<file path="config.mk">
export PLATFORM = ihp-sg13g2
export DESIGN_NAME = shift_pipe_unit_flat
export DESIGN_NICKNAME = d
export VERILOG_FILES = /design/src/rtl/shift_pipe_unit_if.sv /design/src/rtl/shift_pipe_unit.sv /design/src/flat_wrapper.sv
export SDC_FILE = /design/constraint.sdc
export NUM_CORES = 1
export LEC_CHECK = 0
export ABC_AREA = 1
export BUFFER_PORTS_ARGS = -buffer_cell sg13g2_buf_2
export CELL_PAD_IN_SITES_DETAIL_PLACEMENT = 1
export CELL_PAD_IN_SITES_GLOBAL_PLACEMENT = 1
export CORE_MARGIN = 25
export CORE_UTILIZATION = 51
export CTS_CLUSTER_SIZE = 4
export DETAILED_ROUTE_END_ITERATION = 8
export PLACE_DENSITY = 0.91
export SLEW_MARGIN = 20
export SYNTH_ARGS = -nofsm -noshare
export SYNTH_HDL_FRONTEND = slang
export SYNTH_SLANG_ARGS = --single-unit
</file>
<file path="constraint.sdc">
create_clock -name clk -period 2 [get_ports clk]
set_clock_uncertainty 0.1 [all_clocks]
set_input_delay 0.3 -clock clk [delete_from_list [all_inputs] [get_ports clk]]
set_output_delay 0.3 -clock clk [all_outputs]
set_load 0.02 [all_outputs]
</file>
<file path="src/rtl/shift_pipe_unit_if.sv">
// Operand/result bundle for the pipelined barrel shifter, including the
// hazard-control lines (stall/flush) and the pipeline-occupancy flag.
interface shift_pipe_unit_if #(
    parameter int WIDTH   = 32,
    parameter int SHAMT_W = 5,
    parameter int TAG_W   = 5
);
    logic               stall;
    logic               flush;
    logic               in_valid;
    logic [WIDTH-1:0]   in_data;
    logic [SHAMT_W-1:0] in_shamt;
    logic [1:0]         in_mode;
    logic [TAG_W-1:0]   in_tag;
    logic               out_valid;
    logic [WIDTH-1:0]   out_data;
    logic [TAG_W-1:0]   out_tag;
    logic               busy;

    modport master (
        output stall, flush, in_valid, in_data, in_shamt, in_mode, in_tag,
        input  out_valid, out_data, out_tag, busy
    );

    modport slave (
        input  stall, flush, in_valid, in_data, in_shamt, in_mode, in_tag,
        output out_valid, out_data, out_tag, busy
    );
endinterface

</file>
<file path="src/rtl/shift_pipe_unit.sv">
// Pipelined barrel shifter (SLL/SRL/SRA/ROTR): stage k shifts by 2^k when
// shamt bit k is set; tag, mode, sign and valid travel with the data.
module shift_pipe_unit #(
    parameter int WIDTH   = 32,
    parameter int SHAMT_W = 5,
    parameter int TAG_W   = 5
) (
    input  logic             clk,
    input  logic             rst,
    shift_pipe_unit_if.slave sp
);
    localparam logic [1:0] MODE_SLL  = 2'b00;
    localparam logic [1:0] MODE_SRL  = 2'b01;
    localparam logic [1:0] MODE_SRA  = 2'b10;

    logic               vld_p   [SHAMT_W];
    logic [WIDTH-1:0]   data_p  [SHAMT_W];
    logic [SHAMT_W-1:0] shamt_p [SHAMT_W];
    logic [1:0]         mode_p  [SHAMT_W];
    logic [TAG_W-1:0]   tag_p   [SHAMT_W];
    logic               sign_p  [SHAMT_W];

    logic               src_vld   [SHAMT_W];
    logic [WIDTH-1:0]   src_data  [SHAMT_W];
    logic [SHAMT_W-1:0] src_shamt [SHAMT_W];
    logic [1:0]         src_mode  [SHAMT_W];
    logic [TAG_W-1:0]   src_tag   [SHAMT_W];
    logic               src_sign  [SHAMT_W];
    logic [WIDTH-1:0]   res       [SHAMT_W];
    logic               busy_c;

    // SRA fills from the sign captured at the input, not the current MSB.
    function automatic logic [WIDTH-1:0] shift_step(
        input logic [WIDTH-1:0] d,
        input int unsigned      amt,
        input logic [1:0]       mode,
        input logic             sign
    );
        logic [WIDTH-1:0] fill;
        fill = {WIDTH{sign}} << (WIDTH - amt);
        case (mode)
            MODE_SLL: shift_step = d << amt;
            MODE_SRL: shift_step = d >> amt;
            MODE_SRA: shift_step = (d >> amt) | fill;
            default:  shift_step = (d >> amt) | (d << (WIDTH - amt));
        endcase
    endfunction

    always_comb begin
        src_vld[0]   = sp.in_valid;
        src_data[0]  = sp.in_data;
        src_shamt[0] = sp.in_shamt;
        src_mode[0]  = sp.in_mode;
        src_tag[0]   = sp.in_tag;
        src_sign[0]  = sp.in_data[WIDTH-1];
        for (int k = 1; k < SHAMT_W; k++) begin
            src_vld[k]   = vld_p[k-1];
            src_data[k]  = data_p[k-1];
            src_shamt[k] = shamt_p[k-1];
            src_mode[k]  = mode_p[k-1];
            src_tag[k]   = tag_p[k-1];
            src_sign[k]  = sign_p[k-1];
        end
        for (int k = 0; k < SHAMT_W; k++) begin
            res[k] = src_shamt[k][k]
                   ? shift_step(src_data[k], 1 << k, src_mode[k], src_sign[k])
                   : src_data[k];
        end
    end

    // Stage registers: bubbles load zero so idle outputs read as zero.
    always_ff @(posedge clk) begin
        if (rst || sp.flush) begin
            for (int k = 0; k < SHAMT_W; k++) begin
                vld_p[k]   <= 1'b0;
                data_p[k]  <= '0;
                shamt_p[k] <= '0;
                mode_p[k]  <= '0;
                tag_p[k]   <= '0;
                sign_p[k]  <= 1'b0;
            end
        end else if (!sp.stall) begin
            for (int k = 0; k < SHAMT_W; k++) begin
                vld_p[k]   <= src_vld[k];
                data_p[k]  <= src_vld[k] ? res[k]       : '0;
                shamt_p[k] <= src_vld[k] ? src_shamt[k] : '0;
                mode_p[k]  <= src_vld[k] ? src_mode[k]  : '0;
                tag_p[k]   <= src_vld[k] ? src_tag[k]   : '0;
                sign_p[k]  <= src_vld[k] ? src_sign[k]  : 1'b0;
            end
        end
    end

    always_comb begin
        busy_c = 1'b0;
        for (int k = 0; k < SHAMT_W; k++) begin
            busy_c = busy_c | vld_p[k];
        end
    end

    assign sp.out_valid = vld_p[SHAMT_W-1];
    assign sp.out_data  = data_p[SHAMT_W-1];
    assign sp.out_tag   = tag_p[SHAMT_W-1];
    assign sp.busy      = busy_c;
endmodule

</file>
<file path="src/flat_wrapper.sv">
// flat-port wrapper written by rule: the top's interface ports become plain ports
module shift_pipe_unit_flat 
#(
    parameter int WIDTH   = 32,
    parameter int SHAMT_W = 5,
    parameter int TAG_W   = 5
)
  (clk, rst, sp_stall, sp_flush, sp_in_valid, sp_in_data, sp_in_shamt, sp_in_mode, sp_in_tag, sp_out_valid, sp_out_data, sp_out_tag, sp_busy);
  shift_pipe_unit_if #(.WIDTH(WIDTH), .SHAMT_W(SHAMT_W), .TAG_W(TAG_W)) sp_i ();
  input  logic clk;
  input  logic rst;
  input wire logic [$bits(sp_i.stall)-1:0] sp_stall;
  input wire logic [$bits(sp_i.flush)-1:0] sp_flush;
  input wire logic [$bits(sp_i.in_valid)-1:0] sp_in_valid;
  input wire logic [$bits(sp_i.in_data)-1:0] sp_in_data;
  input wire logic [$bits(sp_i.in_shamt)-1:0] sp_in_shamt;
  input wire logic [$bits(sp_i.in_mode)-1:0] sp_in_mode;
  input wire logic [$bits(sp_i.in_tag)-1:0] sp_in_tag;
  output wire logic [$bits(sp_i.out_valid)-1:0] sp_out_valid;
  output wire logic [$bits(sp_i.out_data)-1:0] sp_out_data;
  output wire logic [$bits(sp_i.out_tag)-1:0] sp_out_tag;
  output wire logic [$bits(sp_i.busy)-1:0] sp_busy;
  assign sp_i.stall = sp_stall;
  assign sp_i.flush = sp_flush;
  assign sp_i.in_valid = sp_in_valid;
  assign sp_i.in_data = sp_in_data;
  assign sp_i.in_shamt = sp_in_shamt;
  assign sp_i.in_mode = sp_in_mode;
  assign sp_i.in_tag = sp_in_tag;
  assign sp_out_valid = sp_i.out_valid;
  assign sp_out_data = sp_i.out_data;
  assign sp_out_tag = sp_i.out_tag;
  assign sp_busy = sp_i.busy;
  shift_pipe_unit #(.WIDTH(WIDTH), .SHAMT_W(SHAMT_W), .TAG_W(TAG_W)) u_core (.clk(clk), .rst(rst), .sp(sp_i));
endmodule
</file>
# Word-level counts from Yosys, hierarchy flattened
# Memory sizes are Yosys's and may differ from the RTL's.
# Cells that the tools add are included.
# op_classes
order_cmp	0
div_mod_pow	0
mux	70
n_eq_ne	10
n_reduce_logical	6
n_mul	0
bitwise_logic	44
shifts	0
add_sub_neg	0
# op_table
op	count
32-bit two-way mux	15
32-bit case mux with 3 select lines	5
5-bit two-way mux	20
16-bit by 32-bit bitwise OR with 32-bit output	2
24-bit by 32-bit bitwise OR with 32-bit output	2
28-bit by 32-bit bitwise OR with 32-bit output	2
30-bit by 32-bit bitwise OR with 32-bit output	2
31-bit by 32-bit bitwise OR with 32-bit output	2
1-bit bitwise OR	34
1-bit two-way mux	20
2-bit two-way mux	10
2-bit by 1-bit equality test with 1-bit output (second input constant)	5
2-bit equality test (second input constant)	5
2-bit zero test	5
1-bit logical OR	1
# totals
word_cells	136
ram_bits	230
mem_count	6
in_bits	49
romBits	0
output_inout_bits	39
ff_bits	0
latchBits	0
# memory_table
name	depth	width	rd	rd_ports_with_merged_regs	write_ports	line	text
u_core.data_p	5	32	5	0	5	shift_pipe_unit.sv:17	logic [WIDTH-1:0] data_p [SHAMT_W];
u_core.shamt_p	5	5	4	0	5	shift_pipe_unit.sv:18	logic [SHAMT_W-1:0] shamt_p [SHAMT_W];
u_core.tag_p	5	5	5	0	5	shift_pipe_unit.sv:20	logic [TAG_W-1:0] tag_p [SHAMT_W];
u_core.mode_p	5	2	4	0	5	shift_pipe_unit.sv:19	logic [1:0] mode_p [SHAMT_W];
u_core.sign_p	5	1	4	0	5	shift_pipe_unit.sv:21	logic sign_p [SHAMT_W];
u_core.vld_p	5	1	5	0	5	shift_pipe_unit.sv:16	logic vld_p [SHAMT_W];

# Depth between registers and ports, before layout
# Gate-level depths: netlist of run 1.
# logic_depth
depth_word	5
ltp_mapped	9
mapped_depth_nobuf	7

# Worst setup path after synthesis of run 1
# No wires, ideal clock.
# synth_timing
path_type	input to register
from	in rst
to	mem u_core.data_p[1][1], in the netlist u_core.data_p[0][33]
stages	6
path_slack_ns	0.938
t_required_ns	1.770
n_path_buf	1
setup_time_ns	0.130
arrival_time_ns	0.832
cell_sequence	nor2_2 -> nand2_2 -> nor2_2 -> buf_8 -> nand3_1 -> o21ai_1
# synth_lines
element	line	text
start, declared	flat_wrapper.sv:11	input logic rst;
end, declared	shift_pipe_unit.sv:17	

==> run_results.csv, run 1 <==
group,metric,value,unit
run_status,status,"complete, no violations",
sta,max_freq,0.643,GHz
critical_path,critPathArrivalTime,1.66,ns
clocking,cts_resized,0,
sta,hold_viol_final,0,
global_route,antenna_found_initial,0,
sta,fin_crit_sh,77.8,%
logic_synthesis,ys_seq_elements,212,
critical_path,cpMaxStageDelayCell,"nor2_1",
global_route,grt_pass1_wl,92.3,mm
power_and_ir_drop,peakVddDrop,9.44,mV
drt,metal3_length,21.6,mm
power_and_ir_drop,pwr-share-clk,50.0,%
clocking,clkTransAtPathRegs,0.02,ns
logic_synthesis,yosysWarningCount,1,
logic_synthesis,ys_seq_area_share,45.9,%
power_and_ir_drop,power.switching,1.98,mW
placed_design,gp_congestion,0.524,
final_layout,fin_nets,2188,
logic_synthesis,synth.area.mux_share,0,%
critical_path,crit_buf_inv,2,
power_and_ir_drop,p_seq_share,47.4,%
critical_path,cpPeakStageDelay,0.33,ns
floorplan,die_area,67900,um^2
clocking,cts_buffer_depth,3,
drt,viasPerCell,5.98,
sta,finalSetupViolCount,0,
floorplan,tap-cell-count,0,
global_route,grt_max_degree,9,
drt,metal4_wirelength,4.82,mm
drt,ant_nets,0,
critical_path,crit_type,"flip-flop to flip-flop",
floorplan,core_area,43600,um^2
floorplan,initial_core_util,51.9,%
sta,slew_headroom,79.0,%
floorplan,die_y,261,um
final_layout,multi_input_area,9660,um^2
logic_synthesis,synth-compound-area-share,11.3,%
sta,worst_pin_slew,0.526,ns
power_and_ir_drop,combPwrFrac,2.6,%
floorplan,dieWidth,261,um
worst_hold_path,hold_class,"input pin to flip-flop",
critical_path,crit_fanout,8,
flow_run,cap_viol_max_count,0,
critical_path,cp_cell_sequence,"nor2_1 -> buf_1 -> buf_1 -> a21oi_1 -> nand2_1 -> nand2_1 -> nand2_1 -> nand2_1",
sta,drv_fanout,0,
floorplan,io_pins,88,
drt,drt_iter0_drc,1012,
final_layout,area_growth,20.5,%
critical_path,reg2reg_slack,0.44,ns
logic_synthesis,synth-simple-area-share,31.4,%
critical_path,worstPathRequired,2.10,ns
power_and_ir_drop,finalPower,12.2,mW
logic_synthesis,synth_comb_area_leader,"simple AND/OR/NAND/NOR gates",
placed_design,dp_hpwl,38.6,mm
global_route,track_usage,11.5,%
sta,rsz0062_at_grt,"no",
logic_synthesis,netlist_area,22600,um^2
drt,vias,12800,
logic_synthesis,syn_area_per_cell,12.8,um^2
critical_path,critPathTopFamily,"simple AND/OR/NAND/NOR gates",
clocking,cts.htree.levels,3,
clocking,numClockSinks,212,
final_layout,ff_latch_area,10400,um^2
clocking,clk_latency,0.34,ns
clocking,numCtsBuffers,62,
floorplan,fp-row-count,55,
logic_synthesis,synth_xor_area_share,0.0642,%
critical_path,cp-end-kind,"flip-flop",
power_and_ir_drop,leakagePower,903,nW
critical_path,start_kind,"flip-flop",
critical_path,cp_common_cell,"nand2_1",
final_layout,fillers,3167,
global_route,grt-ovfl-total,0,
sta,maxSlewViolCount,0,
final_layout,layout_commonest_cell,"nand2_1",
final_layout,drive_above_1_share,8.97,%
clocking,cts_setup_buffers,0,
drt,dr.pass1.iters,5,
sta,finalWorstPathRequiredPeriod,1.56,ns
global_route,first_global_vias,12800,
power_and_ir_drop,switching_share,16.2,%
power_and_ir_drop,p_int,10.2,mW
drt,drc,0,
power_and_ir_drop,power_density,447,nW/um^2
clocking,root_buffer,"buf_8",
drt,wirelength,59.9,mm
sta,timing.hold.ws,0.0389,ns
final_layout,final_cell_mix,"nand2_1, dfrbpq_1, tiehi, inv_1, a21oi_1",
clocking,cts_tree,"done",
logic_synthesis,yosysUniqueCellTypes,24,
final_layout,antenna_cells,0,
placed_design,io_buffer_count,87,
drt,wl_per_cell,28.0,um
logic_synthesis,postSynthCellCount,1760,
sta,fin_setup_tns,0,ns
drt,wl_metal2,33.4,mm
## state kept, by name (all words and copies together), names as in the netlist
| signal | flops |
|---|---|
| u_core.data_p | 160 |
| u_core.mode_p | 8 |
| u_core.shamt_p | 10 |
| u_core.sign_p | 4 |
| u_core.tag_p | 25 |
| u_core.vld_p | 5 |
## cells by family after synthesis
family	count (synthesis)
other	1
xor gates and xnor gates	1
AOI/OAI and AO/OA	275
buffers and inverters	313
and+or+nand+nor	958
DFF	212
## cells in the mapped netlist
master | number | area [um^2]
a21o_1 | 3 | 38.1
a21oi_1 | 152 | 1380
a21oi_2 | 6 | 87.1
a22oi_1 | 9 | 97.6
buf_1 | 56 | 406
buf_2 | 36 | 327
buf_4 | 16 | 232
buf_8 | 25 | 590
dfrbpq_1 | 212 | 10400
inv_1 | 172 | 936
inv_2 | 5 | 36.3
inv_4 | 3 | 32.7
nand2_1 | 884 | 6420
nand2_2 | 14 | 152
nand2b_1 | 10 | 90.7
nand3_1 | 10 | 90.7
nor2_1 | 20 | 145
nor2_2 | 4 | 43.5
nor3_1 | 14 | 127
nor3_2 | 1 | 16.3
o21ai_1 | 105 | 953
or2_1 | 1 | 9.07
tiehi | 1 | 7.26
xnor2_1 | 1 | 14.5
## worst reg2reg max path: stages, from the launching register on
cell	delay, ns
dfrbpq_1	0.21
nor2_1	0.33
buf_1	0.27
buf_1	0.15
a21oi_1	0.10
nand2_1	0.08
nand2_1	0.07
nand2_1	0.06
nand2_1	0.07
## cell type report
cell class                      instances  share of cell area, %
Clock buffer                           65                   10.1
Sequential cell                       212                   38.1
Inverter                              180                   3.69
Timing Repair Buffer                  237                   7.02
Tie cell                              212                   5.65
Multi-Input combinational cell       1234                   35.4
## per-layer routing
layer	GRT usage [%]	up-vias	share of wire, %
Metal1	-	6115	-
Metal2	32.7	6079	56
Metal3	14.3	592	36
Metal4	0.944	5	8.0
Metal5	0	-	0.082
## through the flow
step                      instance area, um^2  setup slack [ns]  util [%]  instances
after detailed placement                24500             0.417      56.2       2074
after CTS                               27200             0.491      62.5       2139
after global placement                  24500             0.480      56.2       2074
final                                   27300             0.445      62.5       2140
after global routing                    27300             0.353      62.5       2140
after floorplan                         24100             0.938         -       1971
## power by group through the flow
stage                     logic, mW  clock network, mW  registers, mW
after floorplan               0.205                  0           5.82
after global placement        0.275                  0           5.82
after detailed placement      0.285                  0           5.82
after CTS                     0.293               6.10           5.78
after global routing          0.358               6.29           5.78
final                         0.318               6.09           5.78
## worst paths after layout
kind / to / start / cells after the start
setup / recovery: u_core.data_p[0][110] / u_core.mode_p[0][4] / 8
hold reg to reg: u_core.data_p[0][136] / u_core.data_p[0][136] / 2
setup reg to reg: u_core.data_p[0][110] / u_core.mode_p[0][4] / 8
hold / removal: u_core.shamt_p[0][3] / sp_in_shamt[3] / 3
## repair_timing
action | in CTS | in global routing
endpoints found under the setup margin | 0 | 0
endpoints found under the hold margin | 0 | 1
hold buffers | 0 | 1
No activity file was read; power rests on OpenSTA's default activity.
==> run 2: changes to the inputs <==
CORE_UTILIZATION = 47   (was 51)
PLACE_DENSITY = 0.85   (was 0.91)
clock period = 1.56 ns   (was 2 ns; I/O delays follow)
==> run 2 against run 1 <==
Against the previous run:
- via count down 7.8%
- design area up 2.3%
- core utilization fell by 3.4 points
- sequential share of layout area fell by 0.84 points
- register-to-register slack got worse by 0.27 ns
- critical path depth grew 2
- sequential cell count is the same
- die area grew 6.8%
- first-iteration DRC count down 43%
- global-route usage is 2.0 points lower
- critical endpoint is now u_core.data_p[0][26]
- largest power group unchanged
- highest routed layer is now Metal4
==> run_results.csv, run 2 (same netlist as run 1, synthesis figures left out) <==
group,metric,value,unit
clocking,clk_latency,0.33,ns
sta,finalSetupViolCount,0,
global_route,track_usage,9.45,%
floorplan,die_area,72500,um^2
global_route,grt-ovfl-total,0,
drt,dr.pass1.iters,5,
worst_hold_path,holdPathEnd,"u_core.shamt_p[0][19]",
drt,ant_nets,0,
power_and_ir_drop,power_density,558,nW/um^2
final_layout,layout_commonest_cell,"nand2_1",
worst_hold_path,min-delay-start,"sp_stall",
critical_path,r2r-end,"u_core.data_p[0][113]",
floorplan,tap-cell-count,0,
drt,drt_iter0_drc,574,
floorplan,dieWidth,269,um
sta,maxSlewViolCount,0,
drt,drc,0,
final_layout,final_cell_mix,"nand2_1, dfrbpq_1, tiehi, inv_1, a21oi_1",
critical_path,start_kind,"input pin",
clocking,cts_resized,0,
sta,finalWorstPathRequiredPeriod,1.41,ns
sta,slew_headroom,89.4,%
final_layout,regMostFlops,"u_core.data_p",
clocking,cts_setup_buffers,0,
drt,vias,11800,
flow_run,cap_viol_max_count,0,
critical_path,crit_fanout,8,
final_layout,drive_above_1_share,10.5,%
placed_design,gp_congestion,0.501,
floorplan,io_pins,88,
clocking,clkTransAtPathRegs,0.02,ns
clocking,cts.htree.levels,3,
sta,worst_pin_slew,0.267,ns
critical_path,critPathArrivalTime,1.51,ns
drt,wirelength,51.8,mm
placed_design,io_buffer_count,87,
final_layout,final_area,27900,um^2
global_route,first_global_vias,12200,
clocking,root_buffer,"buf_8",
critical_path,cpMaxStageDelayCell,"dlygate4sd3_1",
power_and_ir_drop,peakVddDrop,32.9,mV
final_layout,reg.largest.list,"u_core.data_p (160), u_core.tag_p (25), u_core.shamt_p (10)",
critical_path,crit_type,"input pin to flip-flop",
power_and_ir_drop,finalPower,15.5,mW
sta,fin_setup_tns,0,ns
final_layout,fin_nets,2220,
power_and_ir_drop,leakagePower,1110,nW
global_route,grt_pass1_wl,82.3,mm
clocking,numCtsBuffers,62,
critical_path,r2r_start,"u_core.mode_p[0][4]",
critical_path,reg2regPathDepth,8,
critical_path,worstPathRequired,1.66,ns
sta,rsz0062_at_grt,"no",
clocking,numClockSinks,212,
floorplan,die_y,269,um
clocking,cts_hold_buf,10,
critical_path,cp_common_cell,"nand2_1",
sta,drv_fanout,0,
final_layout,area_growth,23.3,%
critical_path,reg2reg_slack,0.17,ns
final_layout,largest_reg_flops,160,
worst_hold_path,hold_class,"input pin to flip-flop",
final_layout,fillers,3431,
clocking,cts_tree,"done",
floorplan,initial_core_util,47.9,%
placed_design,dp_hpwl,40.2,mm
sta,hold_viol_final,0,
drt,viasPerCell,5.43,
clocking,cts_buffer_depth,3,
critical_path,cp-end-kind,"flip-flop",
critical_path,cp_cell_sequence,"dlygate4sd3_1 -> buf_2 -> nor2_2 -> buf_2 -> buf_2 -> a21oi_1 -> nand2_1 -> nand2_1 -> nand2_1 -> nand2_1",
run_status,status,"complete, no violations",
floorplan,core_area,47200,um^2
floorplan,fp-row-count,57,
sta,max_freq,0.710,GHz
sta,fin_crit_sh,90.3,%
critical_path,cpPeakStageDelay,0.36,ns
worst_hold_path,hold_depth,3,
drt,wl_per_cell,23.8,um
global_route,antenna_found_initial,0,
global_route,grt_max_degree,9,
placed_design,placed_cell_area,24900,um^2
final_layout,antenna_cells,0,
## run 2: per-stage QoR
stage / setup WS, ns / util (%) / hold WS [ns] / std cells
6_report: 0.152 / 59.1 / 0.0595 / 2172
5_1_grt: 0.0675 / 59.1 / 0.0396 / 2172
4_1_cts: 0.187 / 59.0 / 0.00269 / 2170
3_5_place_dp: 0.176 / 52.9 / 0.182 / 2095
3_3_place_gp: 0.230 / 52.9 / 0.178 / 2095
2_1_floorplan: 0.564 / - / 0.165 / 1971
## run 2: worst max-delay path: cells and delay by family
family                 cells  cell delay (ns)
buffers and inverters      4             0.78
AOI/OAI and AO/OA          1             0.09
and+or+nand+nor            5             0.41
## run 2: per-layer routing
layer / GRT usage (%) / share of wire, % / wire [um] / up-vias
Metal3: 13.4 / 39 / 20300 / 260
Metal2: 25.5 / 57 / 29600 / 5355
Metal1: - / - / - / 6174
Metal5: 0 / 0 / 0 / -
Metal4: 0.237 / 3.6 / 1870 / 0
## run 2: worst max-delay path by stage
stage                                   start                     to  slack [ns]  depth (start not counted)
final                           sp_in_mode[1]   u_core.data_p[0][26]        0.15                         10
after global routing      u_core.mode_p[0][4]  u_core.data_p[0][113]        0.07                          8
after CTS                 u_core.mode_p[0][4]  u_core.data_p[0][116]        0.19                          8
after detailed placement                  rst   u_core.shamt_p[0][8]        0.18                          5
after global placement                    rst  u_core.shamt_p[0][13]        0.23                          8
after floorplan                           rst   u_core.data_p[0][33]        0.56                          6
## run 2: area by class of cell
class / count / area, um^2 / area share [%]
Clock buffer: 65 / 2750 / 9.88
Tie cell: 212 / 1540 / 5.52
Multi-Input combinational cell: 1234 / 9660 / 34.7
Timing Repair Buffer: 269 / 2530 / 9.08
Sequential cell: 212 / 10400 / 37.3
Inverter: 180 / 1010 / 3.61
## run 2: power breakdown
group | internal, mW | switching, mW | total (mW)
Clock | 5.58 | 2.12 | 7.70
Sequential | 7.40 | 0.0126 | 7.42
Combinational | 0.145 | 0.284 | 0.429
Total | 13.1 | 2.42 | 15.5
==> run 3: changes to the inputs <==
CORE_UTILIZATION = 51   (was 47)
GPL_TIMING_DRIVEN = 0   (was default)
PLACE_DENSITY = 0.91   (was 0.85)
TNS_END_PERCENT = 20   (was default)
clock period = 1.8 ns   (was 1.56 ns; I/O delays follow)
==> run 3 against run 2 <==
Against the previous run:
- design area up 1.9%
- non-clock buffer count increased by 48
- core utilization grew 6.1 points
- via count increased by 13%
- routed wire length rose by 29%
- register-to-register slack got worse by 0.07 ns
- setup slack lost 0.051 ns
- worst hold slack worse by 0.028 ns
- critical path depth is the same
- total power is 12% lower
- critical path type is now flip-flop to flip-flop
- critical endpoint is now u_core.data_p[0][81]
- largest cell class unchanged
==> run_results.csv, run 3 (same netlist as run 1, synthesis figures left out) <==
group,metric,value,unit
critical_path,crit_fanout,8,
sta,drv_fanout,0,
floorplan,core_area,43600,um^2
floorplan,dieWidth,261,um
drt,dr.pass1.iters,4,
final_layout,largest_reg_flops,160,
global_route,metal3_usage,16.8,%
sta,finalSetupViolCount,0,
final_layout,final_area,28400,um^2
clocking,clkTransAtPathRegs,0.02,ns
clocking,cts.htree.levels,3,
run_status,status,"complete, no violations",
drt,wl_per_cell,30.0,um
power_and_ir_drop,power_density,480,nW/um^2
clocking,numClockSinks,212,
final_layout,regMostFlops,"u_core.data_p",
drt,drt_iter0_drc,1040,
sta,fin_crit_sh,94.4,%
drt,ant_nets,0,
global_route,metal2_usage,34.9,%
final_layout,area_growth,25.7,%
critical_path,cp_common_cell,"nand2_1",
final_layout,final_cell_mix,"nand2_1, dfrbpq_1, tiehi, inv_1, a21oi_1",
final_layout,antenna_cells,0,
clocking,cts_setup_buffers,0,
global_route,track_usage,12.8,%
floorplan,io_pins,88,
critical_path,crit_type,"flip-flop to flip-flop",
power_and_ir_drop,peakVddDrop,15.7,mV
sta,finalWorstPathRequiredPeriod,1.70,ns
placed_design,placed_cell_area,25600,um^2
sta,hold_viol_final,0,
sta,rsz0062_at_grt,"no",
final_layout,reg.largest.list,"u_core.data_p (160), u_core.tag_p (25), u_core.shamt_p (10)",
placed_design,io_buffer_count,87,
critical_path,cp-end-kind,"flip-flop",
floorplan,die_area,67900,um^2
sta,slew_headroom,83.6,%
critical_path,cpPeakStageDelay,0.26,ns
final_layout,final_cell_count_no_fill,2220,
sta,worst_pin_slew,0.411,ns
global_route,busiest_layer,"Metal2",
final_layout,drive_above_1_share,11.9,%
final_layout,fillers,3133,
drt,wirelength,66.6,mm
floorplan,initial_core_util,51.9,%
critical_path,cp_cell_sequence,"nor2_1 -> buf_8 -> buf_1 -> buf_8 -> buf_1 -> a21oi_1 -> nand2_1 -> nand2_1 -> nand2_1 -> nand2_1",
floorplan,tap-cell-count,0,
drt,viasPerCell,5.98,
critical_path,start_kind,"flip-flop",
global_route,first_global_vias,13300,
critical_path,cpMaxStageDelayCell,"nor2_1",
floorplan,fp-row-count,55,
global_route,grtUsagemetal4,1.53,%
sta,max_freq,0.588,GHz
placed_design,place_inst,2153,
final_layout,layout_commonest_cell,"nand2_1",
critical_path,critPathArrivalTime,1.80,ns
clocking,numCtsBuffers,62,
clocking,cts_tree,"done",
global_route,grt-ovfl-total,0,
placed_design,gp_congestion,0.515,
power_and_ir_drop,leakagePower,847,nW
drt,vias,13300,
flow_run,cap_viol_max_count,0,
worst_hold_path,hold_class,"input pin to flip-flop",
global_route,antenna_found_initial,0,
sta,maxSlewViolCount,0,
clocking,root_buffer,"buf_8",
global_route,grt_pass1_wl,101,mm
drt,drc,0,
floorplan,die_y,261,um
global_route,grt_max_degree,9,
critical_path,worstPathRequired,1.90,ns
final_layout,fin_nets,2268,
placed_design,dp_hpwl,46.0,mm
clocking,cts_buffer_depth,3,
clocking,clk_latency,0.33,ns
==> run 3: changes by cell type in the layout (fill, tap and decap cells not counted) <==
cell,change
buf_8,+12
buf_2,+13
dlygate4sd3_1,-10
buf_16,-1
buf_1,+20
buf_4,+14
==> run 3: layer usage <==
layer,up-vias,wire length [um]
Metal1,6274,-
Metal2,6345,35800
Metal3,646,25000
Metal4,6,5780
Metal5,-,54
==> run 3: worst max-delay path: cells and delay by family, from the launching register on <==
kind / cells / cell delay (ns)
buffers and inverters: 4 / 0.64
AND/OR/NAND/NOR: 5 / 0.52
AO/OA/AOI/OAI: 1 / 0.12
flip-flops: 1 / 0.21
==> run 3: report_power, final <==
| part | switching, mW | internal, mW | total [mW] |
|---|---|---|---|
| combinational | 0.277 | 0.123 | 0.401 |
| sequential | 0.0105 | 6.41 | 6.42 |
| clock | 1.98 | 4.84 | 6.81 |
| total | 2.26 | 11.4 | 13.6 |
==> run 3: final cells by class <==
type / instances / area [um^2] / share of cell area [%]
tie cells: 212 / 1540 / 5.42
flip-flops and latches: 212 / 10400 / 36.6
plain buffers: 133 / 1550 / 5.47
multi-input cells: 1234 / 9660 / 34.0
repair buffers: 184 / 1520 / 5.34
clock buffers: 65 / 2750 / 9.69
inverters: 180 / 1010 / 3.54
==> run 3: path summary, 6_finish.rpt <==
check / endpoint / slack, ns / from / cells after the start
worst max-delay path: u_core.data_p[0][81] / 0.10 / u_core.mode_p[0][2] / 10
worst min-delay path: u_core.tag_p[0][3] / 0.03 / sp_in_tag[3] / 3
worst max register to register: u_core.data_p[0][81] / 0.10 / u_core.mode_p[0][2] / 10
worst min register to register: u_core.data_p[0][132] / 0.19 / u_core.data_p[0][132] / 2
==> run 3: repair_timing <==
item / CTS / global route
endpoints found under the hold margin: 1 / 1
hold buffers: 1 / 1
resized for setup: 2 / 1
endpoints found under the setup margin: 45 / 1
==> run 3: through the flow <==
step / worst slack, ns / hold slack (ns) / TNS (ns) / util, % / power, mW
3_5_place_dp: -0.398 / 0.178 / -20.09 / 58.8 / 6.84
4_1_cts: 0.0906 / 0.00738 / 0 / 65.1 / 13.6
3_3_place_gp: 0.436 / 0.172 / 0 / 57.2 / 6.80
6_report: 0.100 / 0.0311 / 0 / 65.2 / 13.6
2_1_floorplan: 0.768 / 0.165 / 0 / - / 6.70
5_1_grt: 0.0219 / 0.00672 / 0 / 65.2 / 13.9
